<file path="src/rtl/uc_sequencer.sv">
// rtl/uc_sequencer.sv - control sequencer for the 16-bit accumulator CPU
// Optional build macro: UC_HALT_EN (HLT enters a sticky HALT state; otherwise HLT is a NOP)
module uc_sequencer #(
  parameter int ADDR_W = 8
) (
  input  logic              clk,
  input  logic              rst,
  input  logic              ce,
  input  logic              carry,
  input  logic [15:0]       mem_rdata,
  output logic [ADDR_W-1:0] mem_addr,
  output logic              mem_en,
  output logic              mem_we,
  output logic [2:0]        sel_UAL,
  output logic              load_R1,
  output logic              load_ACCU,
  output logic              load_carry,
  output logic              init_carry,
  output logic [ADDR_W-1:0] pc,
  output logic              halted
);

  localparam logic [2:0] OP_NOR = 3'b000;
  localparam logic [2:0] OP_ADD = 3'b001;
  localparam logic [2:0] OP_SUB = 3'b010;
  localparam logic [2:0] OP_STA = 3'b011;
  localparam logic [2:0] OP_JCC = 3'b100;
  localparam logic [2:0] OP_JMP = 3'b101;
  localparam logic [2:0] OP_NOP = 3'b110;
  localparam logic [2:0] OP_HLT = 3'b111;

  typedef enum logic [2:0] {
    S_FETCH,
    S_DECODE,
    S_OPREAD,
    S_LOADR1,
    S_ALU,
    S_STORE
`ifdef UC_HALT_EN
    , S_HALT
`endif
  } state_t;

  state_t            state_q, state_d;
  logic [ADDR_W-1:0] pc_q, pc_d;
  logic [2:0]        ir_op_q, ir_op_d;
  logic [ADDR_W-1:0] ir_addr_q, ir_addr_d;

  // Raw strobes before clock-enable / reset gating
  logic en_raw, we_raw, r1_raw, acc_raw, lc_raw, ic_raw;
  logic active;

  // Opcode bits between the address field and bit 13 carry no meaning here
  logic unused_rdata;
  assign unused_rdata = ^mem_rdata;

  // Strobes only fire while enabled and out of reset, so an aborting reset kills a pending write
  assign active = ce & rst;

  // State, program counter and instruction register; advance only on clock enable
  always_ff @(posedge clk or negedge rst) begin
    if (!rst) begin
      state_q   <= S_FETCH;
      pc_q      <= '0;
      ir_op_q   <= '0;
      ir_addr_q <= '0;
    end else if (ce) begin
      state_q   <= state_d;
      pc_q      <= pc_d;
      ir_op_q   <= ir_op_d;
      ir_addr_q <= ir_addr_d;
    end
  end

  // Next-state, instruction decode and datapath control
  always_comb begin
    state_d   = state_q;
    pc_d      = pc_q;
    ir_op_d   = ir_op_q;
    ir_addr_d = ir_addr_q;
    en_raw    = 1'b0;
    we_raw    = 1'b0;
    r1_raw    = 1'b0;
    acc_raw   = 1'b0;
    lc_raw    = 1'b0;
    ic_raw    = 1'b0;
    mem_addr  = pc_q;
    sel_UAL   = 3'b000;
    unique case (state_q)
      S_FETCH: begin
        en_raw  = 1'b1;
        state_d = S_DECODE;
      end
      S_DECODE: begin
        ir_op_d   = mem_rdata[15:13];
        ir_addr_d = mem_rdata[ADDR_W-1:0];
        pc_d      = pc_q + ADDR_W'(1);
        state_d   = S_FETCH;
        unique case (mem_rdata[15:13])
          OP_NOR, OP_ADD, OP_SUB: state_d = S_OPREAD;
          OP_STA:                 state_d = S_STORE;
          OP_JCC: begin
            // Taken when carry is clear; a fall-through consumes the carry
            if (!carry) pc_d = mem_rdata[ADDR_W-1:0];
            else        ic_raw = 1'b1;
          end
          OP_JMP: pc_d = mem_rdata[ADDR_W-1:0];
          OP_NOP: state_d = S_FETCH;
          OP_HLT: begin
`ifdef UC_HALT_EN
            state_d = S_HALT;
`else
            state_d = S_FETCH;
`endif
          end
          default: state_d = S_FETCH;
        endcase
      end
      S_OPREAD: begin
        mem_addr = ir_addr_q;
        en_raw   = 1'b1;
        state_d  = S_LOADR1;
      end
      S_LOADR1: begin
        r1_raw  = 1'b1;
        state_d = S_ALU;
      end
      S_ALU: begin
        acc_raw = 1'b1;
        state_d = S_FETCH;
        unique case (ir_op_q)
          OP_ADD: begin
            sel_UAL = 3'b010;
            lc_raw  = 1'b1;
          end
          OP_SUB: begin
            sel_UAL = 3'b011;
            lc_raw  = 1'b1;
          end
          default: sel_UAL = 3'b000;
        endcase
      end
      S_STORE: begin
        mem_addr = ir_addr_q;
        we_raw   = 1'b1;
        state_d  = S_FETCH;
      end
`ifdef UC_HALT_EN
      S_HALT: state_d = S_HALT;
`endif
      default: state_d = S_FETCH;
    endcase
  end

  assign mem_en     = en_raw  & active;
  assign mem_we     = we_raw  & active;
  assign load_R1    = r1_raw  & active;
  assign load_ACCU  = acc_raw & active;
  assign load_carry = lc_raw  & active;
  assign init_carry = ic_raw  & active;
  assign pc         = pc_q;

`ifdef UC_HALT_EN
  assign halted = (state_q == S_HALT);
`else
  assign halted = 1'b0;
`endif

endmodule

</file>
<file path="config.mk">
export PLATFORM = ihp-sg13g2
export DESIGN_NAME = uc_sequencer
export DESIGN_NICKNAME = d
export VERILOG_FILES = /design/src/rtl/uc_sequencer.sv
export SDC_FILE = /design/constraint.sdc
export NUM_CORES = 1
export LEC_CHECK = 0
export BUFFER_PORTS_ARGS = -buffer_cell sg13g2_buf_2
export CAP_MARGIN = 10
export CORE_AREA = 20 20 95 116
export CTS_CLUSTER_DIAMETER = 100
export DETAILED_ROUTE_END_ITERATION = 8
export DIE_AREA = 0 0 115 136
export SLEW_MARGIN = 40
export SYNTH_ARGS = -nofsm -noshare
export SYNTH_HDL_FRONTEND = slang
export SYNTH_SLANG_ARGS = --single-unit
export TNS_END_PERCENT = 5
</file>
<file path="constraint.sdc">
create_clock -name clk -period 2.17 [get_ports clk]
set_input_delay 0.3255 -clock clk [delete_from_list [all_inputs] [get_ports clk]]
set_output_delay 0.3255 -clock clk [all_outputs]
set_load 0.1 [all_outputs]
</file>
# Word-level counts from Yosys, hierarchy flattened
# Index checks and enable logic that the tools add are counted.
totals:
  regBits: 22
  inputBits: 20
  out_inout_bits: 26
  word_cells: 47
classes:
  addsub: 1
  eq_ne: 12
  n_mux: 16
  n_bitwise: 7
  reduce_logical: 7
op_table:
  columns: ["cell", "count"]
  rows:
  - ["two-way mux 8 bit", 2]
  - ["case mux 8 bit (2 select lines)", 1]
  - ["equality test 3 x 2 -> 1 bit, second input constant", 5]
  - ["equality test 3 bit, second input constant", 4]
  - ["case mux 3 bit (4 select lines)", 1]
  - ["equality test 3 x 1 -> 1 bit, second input constant", 3]
  - ["two-way mux 1 bit", 9]
  - ["adder 8 x 1 -> 8 bit, second input constant", 1]
  - ["AND 1 bit", 7]
  - ["zero test 3 bit", 2]
  - ["case mux 3 bit (2 select lines)", 1]
  - ["OR reduction 2 bit", 3]
  - ["case mux 2 bit (2 select lines)", 1]
  - ["OR reduction 3 bit", 1]
  - ["two-way mux 2 bit", 1]
  - ["AND reduction 2 bit", 1]

# Longest topological paths before layout
# Gate-level depths: netlist of the first run.
logic_depth:
  ltp_word: 5
  depth_mapped: 6

# Worst setup path after synthesis of the first run
# Ideal clock, no wire load.
synth_path:
  path_type: "register -> output"
  start: "reg state_q[2]"
  end: "out load_carry"
  arrival_time_ns: 1.449
  required_time_ns: 1.845
  path_slack_ns: 0.395
  stages_incl_launch_ff: 4
  n_path_buf: 0
  cell_sequence: "dfrbpq_1 > inv_1 > or4_1 > nor3_1"
synth_via:
  elab_chain_cells: 3
synth_rtl:
  columns: ["element", "line_no", "rtl"]
  rows:
  - ["from (decl)", "44", "state_t state_q, state_d;"]
  - ["from (signal assigned)", "68", "state_q <= state_d;"]
  - ["equality test 3 bit", "89", "unique case (state_q)"]
  - ["two-way mux 1 bit", "89", null]
  - ["AND 1 bit", "159", "assign load_carry = lc_raw & active;"]
  - ["to (decl)", "17", "output logic load_carry,"]
# No other way between the ends.

# Final worst setup path of the first run
layout_path:
  start: "reg state_q[0]"
  end: "out mem_addr[2]"
layout_via:
  elab_chain_cells: 3
  elab_cells_between_ends: 4
  cone_classes: "2 x eq/ne; 1 x mux; 1 x reduce/logical"
layout_rtl:
  columns: ["element", "line_no", "rtl"]
  rows:
  - ["equality test 3 x 2 -> 1 bit / equality test 3 bit (equally long branches)", "89", null]
  - ["OR reduction 2 bit (no line) (*)", null, null]
  - ["two-way mux 8 bit (*)", "89", null]
  - ["to (decl)", "11", "output logic [ADDR_W-1:0] mem_addr,"]
# Mark *: on every way between the ends. The rest lies on a longest branch, timed or not.

==> impl_metrics.yaml, run 1 <==
routing:
  dr_total_vias: 1152
  wire_per_inst_um: 25.4
  drtIter0Drc: 50
  metal2_length_mm: 2.54
  dr_wl_metal3_mm: 2.26
  routed_wl_mm: 4.88
  via_per_inst: 6.00
  wl_metal4_um: 74
  final_antenna_net_count: 0
  first_pass_iters: 5
  drc: 0
place:
  post-dp-hpwl_mm: 3.93
  gp_congestion: 0.485
  port_buffers: 38
  place_area_um2: 2700
setup_path:
  cp-start-kind: "flop"
  required_ns: 1.84
  cp-end-kind: "output port"
  reg2reg_slack_ns: 0.96
  rr_startpoint: "state_q[1]$_DFFE_PN0P_"
  r2r-end: "ir_addr_q[3]$_DFFE_PN0P_"
  arrival_ns: 1.30
  reg2reg_depth: 6
  crit_type: "reg2out"
  crit_fanout: 7
logic_synthesis:
  synthFlopType: "dfrbpq_1"
  syn_area_um2: 2340
  synth_top_area_frac: 0.460
  netlist_instances: 142
  ys_seq_area_frac: 0.460
  ys_warn_count: 1
  yosys_register_bits: 22
  synthDistinctLibCells: 33
  syn_area_per_cell_um2: 16.5
  netlist_top_cells_area: "dfrbpq_1 (46%), mux2_1 (12%), o21ai_1 (5.8%), nor3_1 (3.5%), nand2_1 (3.1%)"
  yosys.area.top_type: "dfrbpq_1"
power_and_ir_drop:
  p_clk_frac: 0.081
  ir_drop_uv: 5660
  leakage_nw: 257
  p_comb_frac: 0.512
  power.density_nw_per_um2: 791
  swShare: 0.458
  intPower_mw: 1.19
  netSwitchingPower_mw: 1.01
  seq_power_share: 0.407
finish:
  syn_to_final_growth_pct: 18.7
  num_antenna_cells: 0
  fillerInstances: 445
  nets: 212
  multi_input_area_um2: 1120
  design_area_um2: 2780
  final_util: 0.412
  seqCellArea_um2: 1080
  drive_above_1_share: 0.255
outcome:
  status: "completed"
clocking:
  htree_levels: 2
  clk_pin_slew_ns: 0.04
  clk_latency_ns: 0.19
  cts_made_buffers: 5
  root_buffer: "buf_4"
  postCtsSetupBuffers: 0
  hold_buffers: 0
  tritoncts: "done"
  clockBufferDepth: 2
  cts_resized: 0
  clock-sinks: 22
floorplanning:
  die-area_um2: 15600
  die-width_um: 115
  num_io_pins: 46
  core_region_area_um2: 6750
  rows: 24
  die_y_um: 136
  nWellTaps: 0
  start_util: 0.347
timing:
  finalSetupTns_ns: 0
  drv_fanout: 0
  layout_min_cycle_time_ns: 1.63
  finalSetupViolCount: 0
  worst_slew_pin_slew_ns: 0.371
  slew_violations: 0
  hold_viol: 0
  slew_headroom: 0.852
  rsz0062_at_grt: "no"
  skew_ns: 0.00410
  fin_crit_sh: 0.749
  fmax_ghz: 0.615
grt:
  grt-ovfl-total: 0
  grt_antenna_before_repair: 0
  grt_use_total: 0.0445
  grt_pass1_vias: 1241
  grt_start_max_net_pins: 9
  grt_pass1_wl_mm: 7.52
hold_path:
  min_from: "ir_addr_q[7]$_DFFE_PN0P_"
  whs_path_depth: 2
  hold_end: "ir_addr_q[7]$_DFFE_PN0P_"
  hp-class: "reg2reg"
job:
  drv_cap: 0
## kinds of logic (layout without fill, tap and decap cells)
family | after synthesis | after routing | share of synthesized area
DFF | 22 | 22 | 0.460
and+or+nand+nor | 58 | 58 | 0.238
buffers and inverters | 18 | 67 | 0.0581
muxes | 16 | 16 | 0.125
other | 1 | 2 | 0.00310
AOI/OAI and AO/OA | 26 | 26 | 0.110
xor gates and xnor gates | 1 | 1 | 0.00619
## worst max path at each step
stage,startpoint,end,slack [ns],depth (start not counted)
2_1_floorplan,state_q[2]$_DFFE_PN0P_,load_carry,0.40,3
3_3_place_gp,state_q[0]$_DFFE_PN0P_,mem_addr[2],0.75,5
3_5_place_dp,ce,pc[6]$_DFFE_PN0P_,0.74,7
4_1_cts,state_q[0]$_DFFE_PN0P_,mem_addr[5],0.53,5
5_1_grt,state_q[0]$_DFFE_PN0P_,mem_addr[6],0.44,5
6_report,state_q[0]$_DFFE_PN0P_,mem_addr[2],0.54,5
## per-layer routing
| metal | GRT usage | vias up | share of wire |
|---|---|---|---|
| Metal2 | 0.107 | 513 | 0.52 |
| Metal3 | 0.0744 | 16 | 0.46 |
| Metal5 | 0 | - | 0.00061 |
| Metal4 | 0 | 2 | 0.015 |
| Metal1 | - | 621 | - |
## cells in the mapped netlist (2+ instances only)
cell      count
nor4_1        2
nor2_1        6
nand3_1       6
inv_1        12
o21ai_1      15
nand2_1      10
mux2_1       15
nor3_1        9
buf_1         2
a22oi_1       6
nand3b_1      3
dfrbpq_1     22
nand2b_1      5
a21oi_1       3
buf_2         2
nor2b_1       3
nand4_1       4
a221oi_1      2
## critical path, stage by stage, from the launching register on
cell and delay, ns:
dfrbpq_1 0.24, nand2b_2 0.15, o21ai_1 0.14, buf_1 0.18
mux2_2 0.21, buf_2 0.19
## sequential cells by signal (all words and copies together), names as in the netlist
name / flops
ir_op_q: 3
ir_addr_q: 8
pc: 8
state_q: 3
## stage by stage
step                      worst slack [ns]  hold slack (ns)  power (mW)  cells
after floorplan                      0.395            0.263        1.82    143
after global placement               0.754            0.276        2.03    185
after detailed placement             0.737            0.279        2.04    185
after CTS                            0.526            0.293        2.22    192
after global routing                 0.438            0.313        2.30    192
final                                0.545            0.292        2.20    192
## cell usage in the layout (no fill, tap or decap), drive strengths merged
cell type and instances:
a21oi 3, a221oi 2, a22oi 6, and2 1, and3 1, and4 1, buf 53, dfrbpq 22
inv 14, mux2 16, nand2 11, nand2b 6, nand3 6, nand3b 3, nand4 4, nor2 6
nor2b 4, nor3 9, nor4 3, o21ai 15, or2 2, or4 1, tielo 2, xnor2 1
## power groups by stage
stage	Clock, mW	Combinational, mW	Sequential (mW)
floorplan	0	0.733	1.09
global placement	0	1.13	0.901
detailed placement	0	1.14	0.903
CTS	0.184	1.14	0.896
global route	0.199	1.19	0.913
finish	0.179	1.13	0.895
## final cells by class
type	instances	share of cell area
multi-input cells	101	0.404
flip-flops and latches	22	0.387
repair buffers	48	0.150
clock buffers	5	0.0261
inverters	12	0.0235
tie cells	2	0.00522
clock inverters	2	0.00391
Power figures use the tool's default switching activity.
==> run 2, diff against run 1 <==
==> constraint.sdc (replaced) <==
create_clock -name clk -period 1.54 [get_ports clk]
set_input_delay 0.231 -clock clk [delete_from_list [all_inputs] [get_ports clk]]
set_output_delay 0.231 -clock clk [all_outputs]
set_load 0.1 [all_outputs]
==> impl_metrics.yaml, run 2 (synthesized netlist as in run 1, its figures left out) <==
outcome:
  status: "completed"
routing:
  drtIter0Drc: 122
  drc: 0
  wire_per_inst_um: 25.6
  final_antenna_net_count: 0
  dr_total_vias: 1167
  first_pass_iters: 4
  via_per_inst: 5.98
  routed_wl_mm: 4.99
power_and_ir_drop:
  ir_drop_uv: 4850
  power.density_nw_per_um2: 1160
  leakage_nw: 250
  p_total_mw: 3.63
timing:
  drv_fanout: 0
  layout_min_cycle_time_ns: 1.44
  finalSetupViolCount: 0
  worst_slew_pin_slew_ns: 0.350
  slew_violations: 0
  slew_headroom: 0.861
  fmax_ghz: 0.693
  finalWorstSetupSlack_ns: 0.0971
  skew_ns: 0.00272
  hold_viol: 0
  fin_crit_sh: 0.937
  rsz0062_at_grt: "no"
grt:
  grt_start_max_net_pins: 9
  grt_pass1_vias: 1270
  grt-ovfl-total: 0
  grt_antenna_before_repair: 0
  grt_pass1_wl_mm: 7.79
  grt_use_total: 0.0458
clocking:
  clk_pin_slew_ns: 0.04
  clk_latency_ns: 0.19
  htree_levels: 2
  tritoncts: "done"
  root_buffer: "buf_4"
  clock-sinks: 22
  hold_buffers: 0
  clockBufferDepth: 2
  cts_made_buffers: 5
finish:
  drive_above_1_share: 0.262
  fin_cells: 195
  final_util: 0.465
  fillerInstances: 397
  final_common_cell: "buf_2"
  design_area_um2: 3140
  nets: 215
  final_cell_mix: "buf_2 (28), dfrbpq_1 (22), o21ai_1 (15), mux2_1 (15), inv_1 (14)"
  syn_to_final_growth_pct: 33.8
  num_antenna_cells: 0
setup_path:
  cp-start-kind: "flop"
  arrival_ns: 1.21
  worstPathCellList: "buf_1, buf_1, or4_1, nor3_1, buf_8"
  reg2reg_depth: 6
  cp-end-kind: "output port"
  crit_fanout: 6
  critPathLaunch: "state_q[0]$_DFFE_PN0P_"
  critPathSlowestCell: "or4_1"
  worstSetupEndpoint: "sel_UAL[0]"
  reg2reg_slack_ns: 0.36
  critPathMaxStageDelay_ns: 0.27
  required_ns: 1.31
  worst_path_most_repeated_cell: "buf_1"
  crit_type: "reg2out"
  rr_startpoint: "state_q[2]$_DFFE_PN0P_"
  r2r-end: "pc[2]$_DFFE_PN0P_"
floorplanning:
  core_region_area_um2: 6750
  start_util: 0.347
  rows: 24
  die-width_um: 115
  die-area_um2: 15600
  die_y_um: 136
  nWellTaps: 0
  num_io_pins: 46
job:
  drv_cap: 0
place:
  port_buffers: 38
  post-place-ws_ns: 0.0000941
  post-dp-hpwl_mm: 4.00
  place_area_um2: 3010
  gp_congestion: 0.482
  dp_cells: 187
hold_path:
  hp-class: "in2reg"
==> run 2: cell count changes in the layout (fill, tap and decap cells not counted), sizes merged <==
| cell | before | now |
|---|---|---|
| buf | 53 | 56 |
==> run 2: worst min-delay path by stage <==
| stage | startpoint | end | cells past startpoint |
|---|---|---|---|
| final | ce | state_q[2]$_DFFE_PN0P_ | 2 |
| after global routing | ce | state_q[2]$_DFFE_PN0P_ | 2 |
| after CTS | ce | state_q[2]$_DFFE_PN0P_ | 2 |
| after detailed placement | ir_addr_q[7]$_DFFE_PN0P_ | ir_addr_q[7]$_DFFE_PN0P_ | 2 |
| after global placement | ir_addr_q[2]$_DFFE_PN0P_ | ir_addr_q[2]$_DFFE_PN0P_ | 2 |
| after floorplan | ir_addr_q[2]$_DFFE_PN0P_ | ir_addr_q[2]$_DFFE_PN0P_ | 2 |
==> run 2: metrics by stage <==
step	hold WS (ns)	TNS, ns
finish	0.233	0
global route	0.225	0
CTS	0.225	0
detailed placement	0.283	0
global placement	0.273	0
floorplan	0.263	-0.137
==> run 2: timing repair <==
action / CTS / global route
endpoints found under the setup margin: 8 / 2
setup buffers: 1 / 0
gates resized for setup: 0 / 3
pin swaps: 1 / 0
==> run 2: critical path: cells and delay by family (launching register included) <==
family	cells	cell delay, ns
and+or+nand+nor	2	0.43
buffers and inverters	3	0.40
DFF	1	0.19
==> run 2: routing by layer <==
metal / vias up / routed length [um] / track usage / part of all wire
Metal1: 627 / - / - / -
Metal2: 530 / 2680 / 0.111 / 0.54
Metal3: 10 / 2230 / 0.0749 / 0.45
Metal4: 0 / 76 / 0.00124 / 0.015
Metal5: - / 0 / 0 / 0
==> run 2: final cells by class <==
type / count / area (um2) / area share
tie: 2 / 14.5 / 0.00463
clock buffer: 5 / 72.6 / 0.0231
timing repair buffer: 51 / 766 / 0.244
multi-input combinational: 101 / 1130 / 0.360
sequential: 22 / 1080 / 0.344
clock inverter: 2 / 10.9 / 0.00347
inverter: 12 / 65.3 / 0.0208
==> run 2: where the power goes <==
group          internal, mW  switching, mW
logic                 0.885           1.24
clock network         0.124          0.129
registers              1.12          0.132
total                  2.13           1.50
